[config.mk]
export PLATFORM = asap7
export DESIGN_NAME = pwm_config_sequencer
export DESIGN_NICKNAME = d
export VERILOG_FILES = /design/src/rtl/pwm_config_seq_pkg.sv /design/src/rtl/pwm_config_shadow_regs.sv /design/src/rtl/pwm_config_sequencer.sv
export SDC_FILE = /design/constraint.sdc
export NUM_CORES = 1
export LEC_CHECK = 0
export BUFFER_PORTS_ARGS = -buffer_cell BUFx2_ASAP7_75t_R
export CORE_ASPECT_RATIO = 1.4
export CORE_MARGIN = 1
export CORE_UTILIZATION = 55
export CORNER = WC
export CTS_BUF_LIST = BUFx16f_ASAP7_75t_R
export DETAILED_ROUTE_END_ITERATION = 8
export GPL_ROUTABILITY_DRIVEN = 0
export GPL_TIMING_DRIVEN = 0
export PLACE_DENSITY = 0.85
export SETUP_SLACK_MARGIN = 20.0
export SLEW_MARGIN = 20
export SYNTH_ARGS = -nofsm -noshare
export SYNTH_HDL_FRONTEND = slang
export SYNTH_HIERARCHICAL = 1
export SYNTH_MINIMUM_KEEP_SIZE = 0
export SYNTH_SLANG_ARGS = --single-unit
[constraint.sdc]
# times in ps, capacitances in fF
create_clock -name i_clk -period 1102 [get_ports i_clk]
set_clock_uncertainty 20 [all_clocks]
set_input_delay 220.4 -clock i_clk [delete_from_list [all_inputs] [get_ports i_clk]]
set_output_delay 220.4 -clock i_clk [all_outputs]
set_load 2 [all_outputs]
[src/rtl/pwm_config_seq_pkg.sv]
// Shared definitions for the PWM configuration sequencer: state encoding,
// idle values of the peripheral bus and parameter legality helpers.
package pwm_config_seq_pkg;

    typedef enum logic [1:0] {
        ST_IDLE  = 2'd0,
        ST_WRITE = 2'd1,
        ST_READ  = 2'd2,
        ST_DONE  = 2'd3
    } seq_state_t;

    localparam int   IDLE_ADDRESS      = 0;
    localparam int   IDLE_DATA         = 0;
    localparam logic IDLE_WRITE_EN     = 1'b0;
    localparam int   MAX_READ_LATENCY  = 3;

    // The per-address hold counter is 2 bits wide, which bounds the latency.
    function automatic bit read_latency_legal(input int latency);
        return (latency >= 0) && (latency <= MAX_READ_LATENCY);
    endfunction

endpackage

[src/rtl/pwm_config_shadow_regs.sv]
// Shadow image of the peripheral registers: one synchronous write port and
// one combinational read port; writes to addresses past the image are lost.
module pwm_config_shadow_regs #(
    parameter int ADDRESS_SIZE = 6,
    parameter int DATA_SIZE    = 8,
    parameter int LOCATIONS    = 49
) (
    input  logic                    i_clk,
    input  logic                    i_reset_n,
    input  logic                    i_we,
    input  logic [ADDRESS_SIZE-1:0] i_waddr,
    input  logic [DATA_SIZE-1:0]    i_wdata,
    input  logic [ADDRESS_SIZE-1:0] i_raddr,
    output logic [DATA_SIZE-1:0]    o_rdata
);

    logic [LOCATIONS*DATA_SIZE-1:0] w_image;

    genvar gi;
    generate
        for (gi = 0; gi < LOCATIONS; gi++) begin : g_loc
            logic [DATA_SIZE-1:0] r_word;

            always_ff @(posedge i_clk or negedge i_reset_n) begin
                if (!i_reset_n) begin
                    r_word <= '0;
                end else if (i_we && (i_waddr == ADDRESS_SIZE'(gi))) begin
                    r_word <= i_wdata;
                end
            end

            assign w_image[gi*DATA_SIZE +: DATA_SIZE] = r_word;
        end
    endgenerate

    always_comb begin
        o_rdata = '0;
        for (int i = 0; i < LOCATIONS; i++) begin
            if (i_raddr == ADDRESS_SIZE'(i)) begin
                o_rdata = w_image[i*DATA_SIZE +: DATA_SIZE];
            end
        end
    end

endmodule

[src/rtl/pwm_config_sequencer.sv]
// Streams the shadow register image into the PWM peripheral on commit and
// optionally reads it back, flagging the first location that differs.
module pwm_config_sequencer
    import pwm_config_seq_pkg::*;
#(
    parameter int ADDRESS_SIZE = 6,
    parameter int DATA_SIZE    = 8,
    parameter int LOCATIONS    = 49,
    parameter int READ_LATENCY = 1
) (
    input  logic                    i_clk,
    input  logic                    i_reset_n,
    input  logic                    i_host_we,
    input  logic [ADDRESS_SIZE-1:0] i_host_addr,
    input  logic [DATA_SIZE-1:0]    i_host_data,
    input  logic                    i_start,
    input  logic                    i_verify_en,
    output logic                    o_busy,
    output logic                    o_done,
    output logic                    o_error,
    output logic [ADDRESS_SIZE-1:0] o_error_address,
    output logic [ADDRESS_SIZE-1:0] o_address,
    output logic [DATA_SIZE-1:0]    o_data,
    output logic                    o_write_en,
    input  logic [DATA_SIZE-1:0]    i_data
);

    generate
        if (!read_latency_legal(READ_LATENCY)) begin : g_bad_latency
            $error("pwm_config_sequencer: READ_LATENCY must be in 0..3");
        end
        if (LOCATIONS > (1 << ADDRESS_SIZE)) begin : g_bad_locations
            $error("pwm_config_sequencer: LOCATIONS exceeds the address space");
        end
    endgenerate

    localparam logic [ADDRESS_SIZE-1:0] LAST_INDEX = ADDRESS_SIZE'(LOCATIONS - 1);
    localparam logic [1:0]              LAST_LAT   = 2'(READ_LATENCY);

    seq_state_t              r_state, w_state_next;
    logic [ADDRESS_SIZE-1:0] r_index, w_index_next;
    logic [1:0]              r_lat, w_lat_next;
    logic                    r_verify, w_verify_next;
    logic                    r_error, w_error_next;
    logic [ADDRESS_SIZE-1:0] r_error_address, w_error_address_next;
    logic [DATA_SIZE-1:0]    w_shadow_data;
    logic                    w_shadow_we;

    // Freezing the image outside IDLE keeps write-out and readback consistent.
    assign w_shadow_we = (r_state == ST_IDLE) && i_host_we;

    pwm_config_shadow_regs #(
        .ADDRESS_SIZE (ADDRESS_SIZE),
        .DATA_SIZE    (DATA_SIZE),
        .LOCATIONS    (LOCATIONS)
    ) u_shadow (
        .i_clk     (i_clk),
        .i_reset_n (i_reset_n),
        .i_we      (w_shadow_we),
        .i_waddr   (i_host_addr),
        .i_wdata   (i_host_data),
        .i_raddr   (r_index),
        .o_rdata   (w_shadow_data)
    );

    always_ff @(posedge i_clk or negedge i_reset_n) begin
        if (!i_reset_n) begin
            r_state         <= ST_IDLE;
            r_index         <= '0;
            r_lat           <= '0;
            r_verify        <= 1'b0;
            r_error         <= 1'b0;
            r_error_address <= '0;
        end else begin
            r_state         <= w_state_next;
            r_index         <= w_index_next;
            r_lat           <= w_lat_next;
            r_verify        <= w_verify_next;
            r_error         <= w_error_next;
            r_error_address <= w_error_address_next;
        end
    end

    always_comb begin
        w_state_next         = r_state;
        w_index_next         = r_index;
        w_lat_next           = r_lat;
        w_verify_next        = r_verify;
        w_error_next         = r_error;
        w_error_address_next = r_error_address;
        o_busy               = 1'b0;
        o_done               = 1'b0;
        o_address            = ADDRESS_SIZE'(IDLE_ADDRESS);
        o_data               = DATA_SIZE'(IDLE_DATA);
        o_write_en           = IDLE_WRITE_EN;

        unique case (r_state)
            ST_IDLE: begin
                if (i_start) begin
                    w_state_next         = ST_WRITE;
                    w_index_next         = '0;
                    w_lat_next           = '0;
                    w_verify_next        = i_verify_en;
                    w_error_next         = 1'b0;
                    w_error_address_next = '0;
                end
            end
            ST_WRITE: begin
                o_busy     = 1'b1;
                o_address  = r_index;
                o_data     = w_shadow_data;
                o_write_en = 1'b1;
                if (r_index == LAST_INDEX) begin
                    w_index_next = '0;
                    w_lat_next   = '0;
                    w_state_next = r_verify ? ST_READ : ST_DONE;
                end else begin
                    w_index_next = r_index + 1'b1;
                end
            end
            ST_READ: begin
                o_busy    = 1'b1;
                o_address = r_index;
                // Compare only on the last cycle of the hold window.
                if (r_lat == LAST_LAT) begin
                    w_lat_next = '0;
                    if (i_data != w_shadow_data) begin
                        w_error_next         = 1'b1;
                        w_error_address_next = r_index;
                        w_index_next         = '0;
                        w_state_next         = ST_DONE;
                    end else if (r_index == LAST_INDEX) begin
                        w_index_next = '0;
                        w_state_next = ST_DONE;
                    end else begin
                        w_index_next = r_index + 1'b1;
                    end
                end else begin
                    w_lat_next = r_lat + 1'b1;
                end
            end
            ST_DONE: begin
                o_done       = 1'b1;
                w_state_next = ST_IDLE;
            end
            default: w_state_next = ST_IDLE;
        endcase
    end

    assign o_error         = r_error;
    assign o_error_address = r_error_address;

endmodule
==> results of run 1 <==
[cell families (layout without fill, tap and decap cells)]
logic type | count (synthesis) | after routing | synth area share [%]
DFF | 410 | 410 | 49.85
and+or+nand+nor | 706 | 706 | 20.49
buffers and inverters | 224 | 350 | 5.224
AOI/OAI and AO/OA | 684 | 684 | 23.93
other | 2 | 410 | 0.02806
xor gates and xnor gates | 9 | 9 | 0.4677
[timing repair]
action	CTS	global route
cloned	2	0
setup buffers	28	11
setup endpoints to repair	22	20
resized for setup	58	16
pin swaps	42	26
[worst paths after layout]
path                       slack [ps]                           end
min                                67                       o_error
max reg2reg                       -21            o_error_address[4]
max                              -113                     o_data[0]
min in group asynchronous          96  u_shadow/g_loc[10].r_word[0]
max in group asynchronous         572  u_shadow/g_loc[35].r_word[3]
min reg2reg                        67                       o_error
[routing by layer]
layer	wire length, um	track usage (%)
M6	4	0
M2	2196	32.55
M3	4597	34.13
M5	565	6.289
M4	1578	4.649
M7	1	0
[stage by stage]
step | instances | utilization [%] | setup slack [ps] | power, uW
finish | 2777 | 63.01 | -113.2 | 563.2
global route | 2777 | 63.01 | -120.6 | 571.0
CTS | 2766 | 62.74 | -92.28 | 559.5
detailed placement | 2697 | 60.60 | -119.5 | 334.3
global placement | 2689 | 60.00 | -458.1 | 340.0
floorplan | 2443 | - | 39.30 | 319.4
[synthesized netlist by cell type (all sizes together) (17+ instances only)]
master	n	area [sq um]
DFFASRHQN	410	155.4
OA21	267	27.25
NAND2	259	22.72
AO21	210	18.39
NOR2	195	17.18
BUF	187	14.62
OA22	63	9.185
AND3	61	5.351
OR3	54	4.739
OA211	43	5.016
INV	37	1.662
AND2	31	2.712
OR2	31	2.887
OA33	29	4.228
AND4	24	2.449
OR4	21	2.143
AO221	19	2.770
OA222	17	2.974
[power breakdown]
group | total, uW | internal (uW) | switching, uW
Combinational | 34.6 | 5.94 | 25.7
Sequential | 294 | 293 | 0
Clock | 234 | 115 | 119
[state kept, by name, indices dropped and copies added (netlist names)]
signal                 cells
o_error                    1
o_error_address            6
r_index                    6
r_lat                      2
r_state                    2
r_verify                   1
u_shadow/g_loc.r_word    392
[layout make-up]
type,instances,area (sq um)
tie cells,410,17.93
repair buffers,87,9.754
multi-input cells,1399,140.8
fillers,2611,208.6
clock buffers,23,7.377
well taps,208,6.065
flip-flops and latches,410,155.4
clock inverters,16,0.9185
plain buffers,187,15.16
inverters,37,1.954
[worst max-delay path, delay by kind of cell (launching register included)]
kind,cells,cell delay [ps]
buf+inv,4,131
flops,1,106
simple gates,5,245
compound gates,8,377
==> impl_metrics.yaml, run 1 <==
global_routing:
  overflow: 0
  grt_pass1_vias: 21120
  grt_max_degree: 58
  grt_pass1_wl_um: 12900
  grt_usage_pct: 15.84
floorplan:
  ioPinCount: 51
  coreArea_sq_um: 564.1
  initial_core_util_pct: 55.27
  rows: 104
  die_h_um: 30.17
  die_area_sq_um: 667.4
  die_w_um: 22.12
timing:
  fin_crit_ps: 1215
  tns_ps: -879.5
  final-max-slew-violation-count: 0
  layout_setup_ws_ps: -113.2
  slew_headroom_pct: 49.90
  final-hold-violation-count: 0
  final.period_utilization_pct: 110.3
  tightest_slew_ps: 160.3
  setup_violations: 17
  holdWs_ps: 66.73
  grt_setup_unrepaired: "true"
  max_freq_mhz: 822.9
drt:
  wire_per_inst_um: 3.221
  drcViolationCount: 0
  routed-via-count: 24250
  vias_per_cell: 8.731
  drt-initial-drc-count: 846
  antenna_left: 0
  dr.pass1.iters: 6
  wirelength_um: 8944
power_and_ir_drop:
  ir_worst_vdd_mv: 1.687
  leakage_uw: 4.443
  power_density_nw_per_um2: 1585
synthesis:
  syn-instance-count: 2035
  ys.flop_type: "DFFASRHQNx1"
  synth_area_per_cell_sq_um: 0.1532
  mappedNetlistArea_sq_um: 311.8
  ys_types: 48
  synth-seq-cells: 410
  seq_area_frac_synth_pct: 49.85
  yosysWarningCount: 33
  async_flop_share_pct: 100.0
layout:
  fin_area_sq_um: 355.4
  area_delta_synth_final_pct: 14.01
  fin_nets: 2581
  final_cell_mix: "410 x DFFASRHQNx1, 410 x TIEHIx1, 267 x OA21x2"
  antenna-diode-count: 0
  drive_above_1_share_pct: 32.70
critical_path:
  cpPeakStageDelay_ps: 106
  required_ps: 862
  startpoint: "r_index[3]"
  rr_worst_depth: 22
  cpMaxStageDelayCell: "DFFASRHQNx1"
  arrival_ps: 975
  regToRegStartpoint: "r_index[3]"
  path_cells: "INVx3 > OR2x6 > OR3x1 > BUFx6f > BUFx12f > OR3x1 > OA211x2 > AND5x2 > AO21x1 > AO21x1 > AO21x1 > OA222x2 > OA211x2 > OA211x2 > OAI21x1 > AND3x1 > BUFx3"
  end_kind: "output port"
  worstSetupPathType: "register to output port"
  critPathMaxFanout: 10
  startpoint_type: "register"
clocking:
  insertion_delay_ps: 108
  cts_buffers: 22
  h-tree-depth: 1
  clk_path_buf_depth: 3
  cts_num_sinks: 410
  cts_tree: "built"
  hold_buffers: 0
  cts_root_buf: "BUFx16f"
  clk_pin_slew_worst_paths_ps: 25
placement:
  dpl_cell_area_sq_um: 341.8
  dp_hpwl_um: 6548
  io_buffers: 38
worst_hold_path:
  min_from: "o_error"
  hold_class: "register to register"
  holdPathStages: 1
flow_run:
  maxCapViolCount: 0
status:
  outcome: "finished with violations"
  violations: "setup timing"
No activity file was read; power rests on OpenSTA's default activity.
==> run 2, diff against run 1 <==
--- a/config.mk
+++ b/config.mk
@@ -19,6 +19,4 @@
 export SLEW_MARGIN = 20
 export SYNTH_ARGS = -nofsm -noshare
 export SYNTH_HDL_FRONTEND = slang
-export SYNTH_HIERARCHICAL = 1
-export SYNTH_MINIMUM_KEEP_SIZE = 0
 export SYNTH_SLANG_ARGS = --single-unit
==> impl_metrics.yaml, run 2 <==
placement:
  dp_hpwl_um: 6976
  io_buffers: 42
synthesis:
  synthSimpleGateAreaFrac_pct: 21.44
  yosysWarningCount: 1
  synthAdderAreaFrac_pct: 0
  ys.flop_type: "DFFASRHQNx1"
  mappedNetlistArea_sq_um: 311.0
  yosys.area.top_type: "DFFASRHQNx1"
  synth_area_per_cell_sq_um: 0.1523
  synthTopCellsByCount: "410 x DFFASRHQNx1, 337 x AO21x1, 331 x NOR2x1, 176 x BUFx2, 134 x OA21x2"
  async_flop_share_pct: 100.0
  synth_comb_area_leader: "compound AO/OA/AOI/OAI gates"
  synth_compound_area_share_pct: 23.13
  yosysTopAreaCellShare_pct: 49.98
  ys_types: 40
  syn-instance-count: 2042
  synth_area_leaders: "DFFASRHQNx1 50%, AO21x1 9.5%, NOR2x1 9.3%"
  synth_xor_area_share_pct: 0.3095
  yosysMostFrequentCell: "DFFASRHQNx1"
  synth-seq-cells: 410
  seq_area_frac_synth_pct: 49.98
floorplan:
  die_area_sq_um: 665.8
  ioPinCount: 51
  rows: 103
  die_w_um: 22.10
  initial_core_util_pct: 55.81
  coreArea_sq_um: 557.1
  die_h_um: 30.13
critical_path:
  regToRegStartpoint: "r_index[2]"
  critPathMaxFanout: 10
  regToRegSetupSlack_ps: 136
  startpoint: "r_index[2]"
  worstSetupPathType: "register to output port"
  required_ps: 862
  end_kind: "output port"
  r2r-end: "r_index[5]"
  startpoint_type: "register"
  rr_worst_depth: 15
  arrival_ps: 831
power_and_ir_drop:
  p_comb_share_pct: 43.5
  clkPwrFrac_pct: 21.1
  power_density_nw_per_um2: 3181
  intPower_uw: 709.9
  sequentialPowerShare_pct: 35.5
  swShare_pct: 35.90
  leakage_uw: 3.907
  ir_worst_vdd_mv: 2.097
  power_switching_uw: 399.7
clocking:
  hold_buffers: 0
  cts_root_buf: "BUFx16f"
  cts_buffers: 22
  clk_pin_slew_worst_paths_ps: 24
  h-tree-depth: 1
  clk_path_buf_depth: 3
  cts_tree: "built"
  insertion_delay_ps: 110
  cts_num_sinks: 410
drt:
  wire_per_inst_um: 3.397
  antenna_left: 0
  drt-initial-drc-count: 902
  drcViolationCount: 0
  wirelength_um: 9337
  routed-via-count: 24130
  dr.pass1.iters: 4
  vias_per_cell: 8.777
layout:
  regMostFlops: "u_shadow.g_loc.r_word"
  final_cell_mix: "410 x DFFASRHQNx1, 410 x TIEHIx1, 337 x AO21x1"
  multiInputGateArea_sq_um: 139.7
  antenna-diode-count: 0
  fin_nets: 2556
  area_delta_synth_final_pct: 12.56
  largest_reg_flops: 392
  drive_above_1_share_pct: 26.03
  nFillCells: 2674
  fin_util_pct: 62.82
  regArea_sq_um: 155.4
global_routing:
  grt_pass1_vias: 20960
  grt_usage_pct: 16.58
  grt_max_degree: 61
  overflow: 0
  grt_pass1_wl_um: 13310
worst_hold_path:
  min_from: "o_error"
  min_to: "o_error"
  hold_class: "register to register"
  holdPathStages: 1
timing:
  final-hold-violation-count: 0
  max_freq_mhz: 933.6
  final.period_utilization_pct: 97.20
  setup_violations: 0
  fin_crit_ps: 1071
  tightest_slew_ps: 165.3
  tns_ps: 0
  holdWs_ps: 64.36
  final-max-slew-violation-count: 0
  grt_setup_unrepaired: "false"
  slew_headroom_pct: 48.33
status:
  outcome: "finished, final reports clean"
flow_run:
  maxCapViolCount: 0
==> run 2: logic make-up after synthesis <==
family | count (synthesis)
AOI/OAI and AO/OA | 675
xor gates and xnor gates | 6
buffers and inverters | 222
DFF | 410
other | 1
and+or+nand+nor | 728
==> run 2: cell type report <==
cell class                      instances  area share, %
Clock buffer                           23          2.108
Timing Repair Buffer                   54          1.933
Tie cell                              410          5.124
Sequential cell                       410          44.40
Multi-Input combinational cell       1409          39.90
Buffer                                192          4.165
Inverter                               30         0.3916
Tap cell                              206          1.716
Clock inverter                         15         0.2541
==> run 2: worst max path at each step <==
stage / to / slack (ps) / cells past startpoint
finish: o_data[3] / 31 / 13
global route: o_data[3] / 22 / 13
CTS: o_data[3] / 25 / 12
detailed placement: o_data[3] / 127 / 12
global placement: u_shadow.g_loc[46].r_word[3] / -432 / 1
floorplan: o_data[3] / 256 / 11
==> run 2: through the flow <==
| stage | area [sq um] | power, uW | setup slack (ps) | std cells |
|---|---|---|---|---|
| floorplan | 328.9 | 751.3 | 256.4 | 2451 |
| global placement | 337.9 | 868.9 | -432.0 | 2699 |
| detailed placement | 341.2 | 868.7 | 127.3 | 2707 |
| CTS | 349.7 | 1098 | 24.99 | 2747 |
| finish | 350.0 | 1114 | 30.84 | 2749 |
| global route | 350.0 | 1130 | 21.88 | 2749 |
==> run 2: worst max-delay path, stage by stage, from the launching register on <==
cell	delay, ps
DFFASRHQNx1	94
BUFx6f	40
OR2x2	41
BUFx2	50
OR5x2	121
OR2x2	52
AND4x1	37
AO31x2	31
AO21x1	44
AO222x2	80
OA21x2	42
OA21x2	37
NOR2x1	14
BUFx2	36
==> run 2: power by group through the flow <==
| stage | combinational (uW) | sequential, uW | clock (uW) |
|---|---|---|---|
| after floorplan | 356 | 395 | 0 |
| after global placement | 457 | 411 | 0 |
| after detailed placement | 466 | 403 | 0 |
| after CTS | 470 | 396 | 232 |
| after global routing | 493 | 396 | 241 |
| final | 484 | 395 | 235 |
==> run 2: what timing repair did <==
item | in CTS | in global routing
gates resized for setup | 3 | 3
pin swaps | 0 | 1
setup buffers | 2 | 2
endpoints found under the setup margin | 1 | 1
==> run 2: routing by layer <==
layer / vias up / global-route usage [%] / wire length, um
M7: - / 0.3787 / 25
M1: 7758 / - / -
M4: 366 / 4.417 / 1592
M2: 12990 / 33.59 / 2256
M5: 18 / 7.014 / 657
M3: 2990 / 35.93 / 4789
M6: 6 / 0 / 15
==> run 3, diff against run 2 <==
--- a/config.mk
+++ b/config.mk
@@ -8,13 +8,14 @@
 export BUFFER_PORTS_ARGS = -buffer_cell BUFx2_ASAP7_75t_R
 export CORE_ASPECT_RATIO = 1.4
 export CORE_MARGIN = 1
-export CORE_UTILIZATION = 55
+export CORE_UTILIZATION = 35
 export CORNER = WC
 export CTS_BUF_LIST = BUFx16f_ASAP7_75t_R
 export DETAILED_ROUTE_END_ITERATION = 8
 export GPL_ROUTABILITY_DRIVEN = 0
 export GPL_TIMING_DRIVEN = 0
-export PLACE_DENSITY = 0.85
+export MAX_ROUTING_LAYER = M5
+export PLACE_DENSITY = 0.63
 export SETUP_SLACK_MARGIN = 20.0
 export SLEW_MARGIN = 20
 export SYNTH_ARGS = -nofsm -noshare
==> impl_metrics.yaml, run 3 (synthesis gave the netlist of run 2 again) <==
status:
  outcome: "finished, final reports clean"
drt:
  wire_per_inst_um: 3.580
  vias_per_cell: 8.303
  top_layer_used: "M5"
  drcViolationCount: 0
  wirelength_m2_um: 3217
  routed-via-count: 23870
  drt-initial-drc-count: 763
  wl_m3_um: 5506
  wirelength_um: 10290
  dr.pass1.iters: 4
  routed-wl-m4_um: 1096
  antenna_left: 0
power_and_ir_drop:
  swShare_pct: 36.60
  power_switching_uw: 413.9
  leakage_uw: 3.932
  sequentialPowerShare_pct: 35.0
  clkPwrFrac_pct: 21.5
  ir_worst_vdd_mv: 1.679
  intPower_uw: 713.0
  p_comb_share_pct: 43.4
  power_density_nw_per_um2: 3187
global_routing:
  grt_pass1_vias: 20040
  overflow: 0
  grt_usage_pct: 15.41
  grt_pass1_wl_um: 14250
  grt_max_degree: 59
layout:
  final_cell_mix: "410 x DFFASRHQNx1, 410 x TIEHIx1, 337 x AO21x1"
  fin_util_pct: 40.18
  fin_area_sq_um: 354.8
  regMostFlops: "u_shadow.g_loc.r_word"
  drive_above_1_share_pct: 26.48
  largest_reg_flops: 392
  antenna-diode-count: 0
  area_delta_synth_final_pct: 14.11
  fin_nets: 2560
clocking:
  cts_num_sinks: 410
  clk_path_buf_depth: 3
  clk_pin_slew_worst_paths_ps: 25
  cts_tree: "built"
  cts_root_buf: "BUFx16f"
  insertion_delay_ps: 109
  cts_buffers: 22
  h-tree-depth: 1
critical_path:
  critPathMaxFanout: 10
  cpPeakStageDelay_ps: 114
  path_cells: "INVx2 > OR4x1 > BUFx2 > OR2x2 > AND4x1 > AND3x1 > AO21x1 > AO222x2 > OA21x2 > OA21x2 > NOR2x1 > BUFx2"
  path_delay_family: "simple AND/OR/NAND/NOR gates"
  end_kind: "output port"
  arrival_ps: 825
  crit_buf_inv: 3
  startpoint_type: "register"
  required_ps: 862
  cpMaxStageDelayCell: "DFFASRHQNx1"
  worstSetupPathType: "register to output port"
timing:
  fin_crit_ps: 1066
  final-hold-violation-count: 0
  grt_setup_unrepaired: "false"
  setup_violations: 0
  tns_ps: 0
  final.period_utilization_pct: 96.71
  max_freq_mhz: 938.3
  tightest_slew_ps: 177.8
  holdWs_ps: 65.63
  slew_headroom_pct: 44.44
  final-max-slew-violation-count: 0
placement:
  dp_hpwl_um: 7685
  io_buffers: 42
  dpl_cell_area_sq_um: 344.9
floorplan:
  die_h_um: 37.27
  coreArea_sq_um: 883.3
  rows: 130
  die_w_um: 27.19
  ioPinCount: 51
  die_area_sq_um: 1013
  initial_core_util_pct: 35.21
flow_run:
  maxCapViolCount: 0
worst_hold_path:
  hold_class: "register to register"
## run 3: changes by cell type in the layout (fill, tap and decap cells not counted), sizes merged
cell / before / now
INV: 45 / 46
BUF: 269 / 273
CKINVDC: 0 / 1
## run 3: layer usage
metal	up-vias	global-route usage [%]
M7	-	-
M6	0	-
M5	0	3.565
M4	199	2.001
M3	2055	26.57
M2	13850	25.11
M1	7768	-
## run 3: final cells by class
| class | instances | area, sq um |
|---|---|---|
| Buffer | 191 | 14.57 |
| Clock inverter | 17 | 1.458 |
| Clock buffer | 23 | 7.377 |
| Tap cell | 326 | 9.506 |
| Inverter | 30 | 1.371 |
| Tie cell | 410 | 17.93 |
| Multi-Input combinational cell | 1409 | 139.8 |
| Timing Repair Buffer | 59 | 7.421 |
| Sequential cell | 410 | 155.4 |
| Fill cell | 4112 | 528.4 |
## run 3: final timing paths
path / depth (start not counted) / startpoint / to / slack [ps]
setup / recovery: 12 / r_index[5] / o_data[3] / 36
hold / removal: 1 / r_lat[1] / r_lat[1] / 66
setup reg to reg: 14 / r_index[5] / r_index[2] / 134
hold reg to reg: 1 / r_lat[1] / r_lat[1] / 66
max in group asynchronous: 4 / i_reset_n / u_shadow.g_loc[47].r_word[1] / 688
min in group asynchronous: 1 / i_reset_n / u_shadow.g_loc[18].r_word[6] / 98
## run 3: repair_timing
item                                    CTS  global route
endpoints found under the setup margin    2             3
pin swaps                                 0             3
hold buffers                              0             0
setup buffers                             0             9
gates resized for setup                   4            10
## run 3: worst reg2reg max path, stage delays in order (launching register included)
cell	delay, ps
DFFASRHQNx1	114
BUFx6f	45
NAND2x2	26
BUFx2	57
OR3x1	90
OA22x2	67
AND5x1	69
AND4x1	66
AO221x1	59
AO31x2	47
XOR2x2	43
AND5x1	76
AO31x2	70
BUFx6f	48
AND3x4	39
## run 3: per-stage QoR
stage / worst slack (ps) / instances / power [uW]
finish: 36.26 / 2875 / 1131
floorplan: 256.4 / 2451 / 751.3
CTS: 12.64 / 2867 / 1118
global placement: -511.6 / 2819 / 884.7
detailed placement: 130.8 / 2827 / 880.1
global route: 18.88 / 2875 / 1154
## run 3: power by group through the flow
stage	Clock, uW	Sequential, uW	Combinational, uW
after floorplan	0	395	356
after global placement	0	413	472
after detailed placement	0	403	477
after CTS	243	397	479
after global routing	253	397	505
final	244	396	491
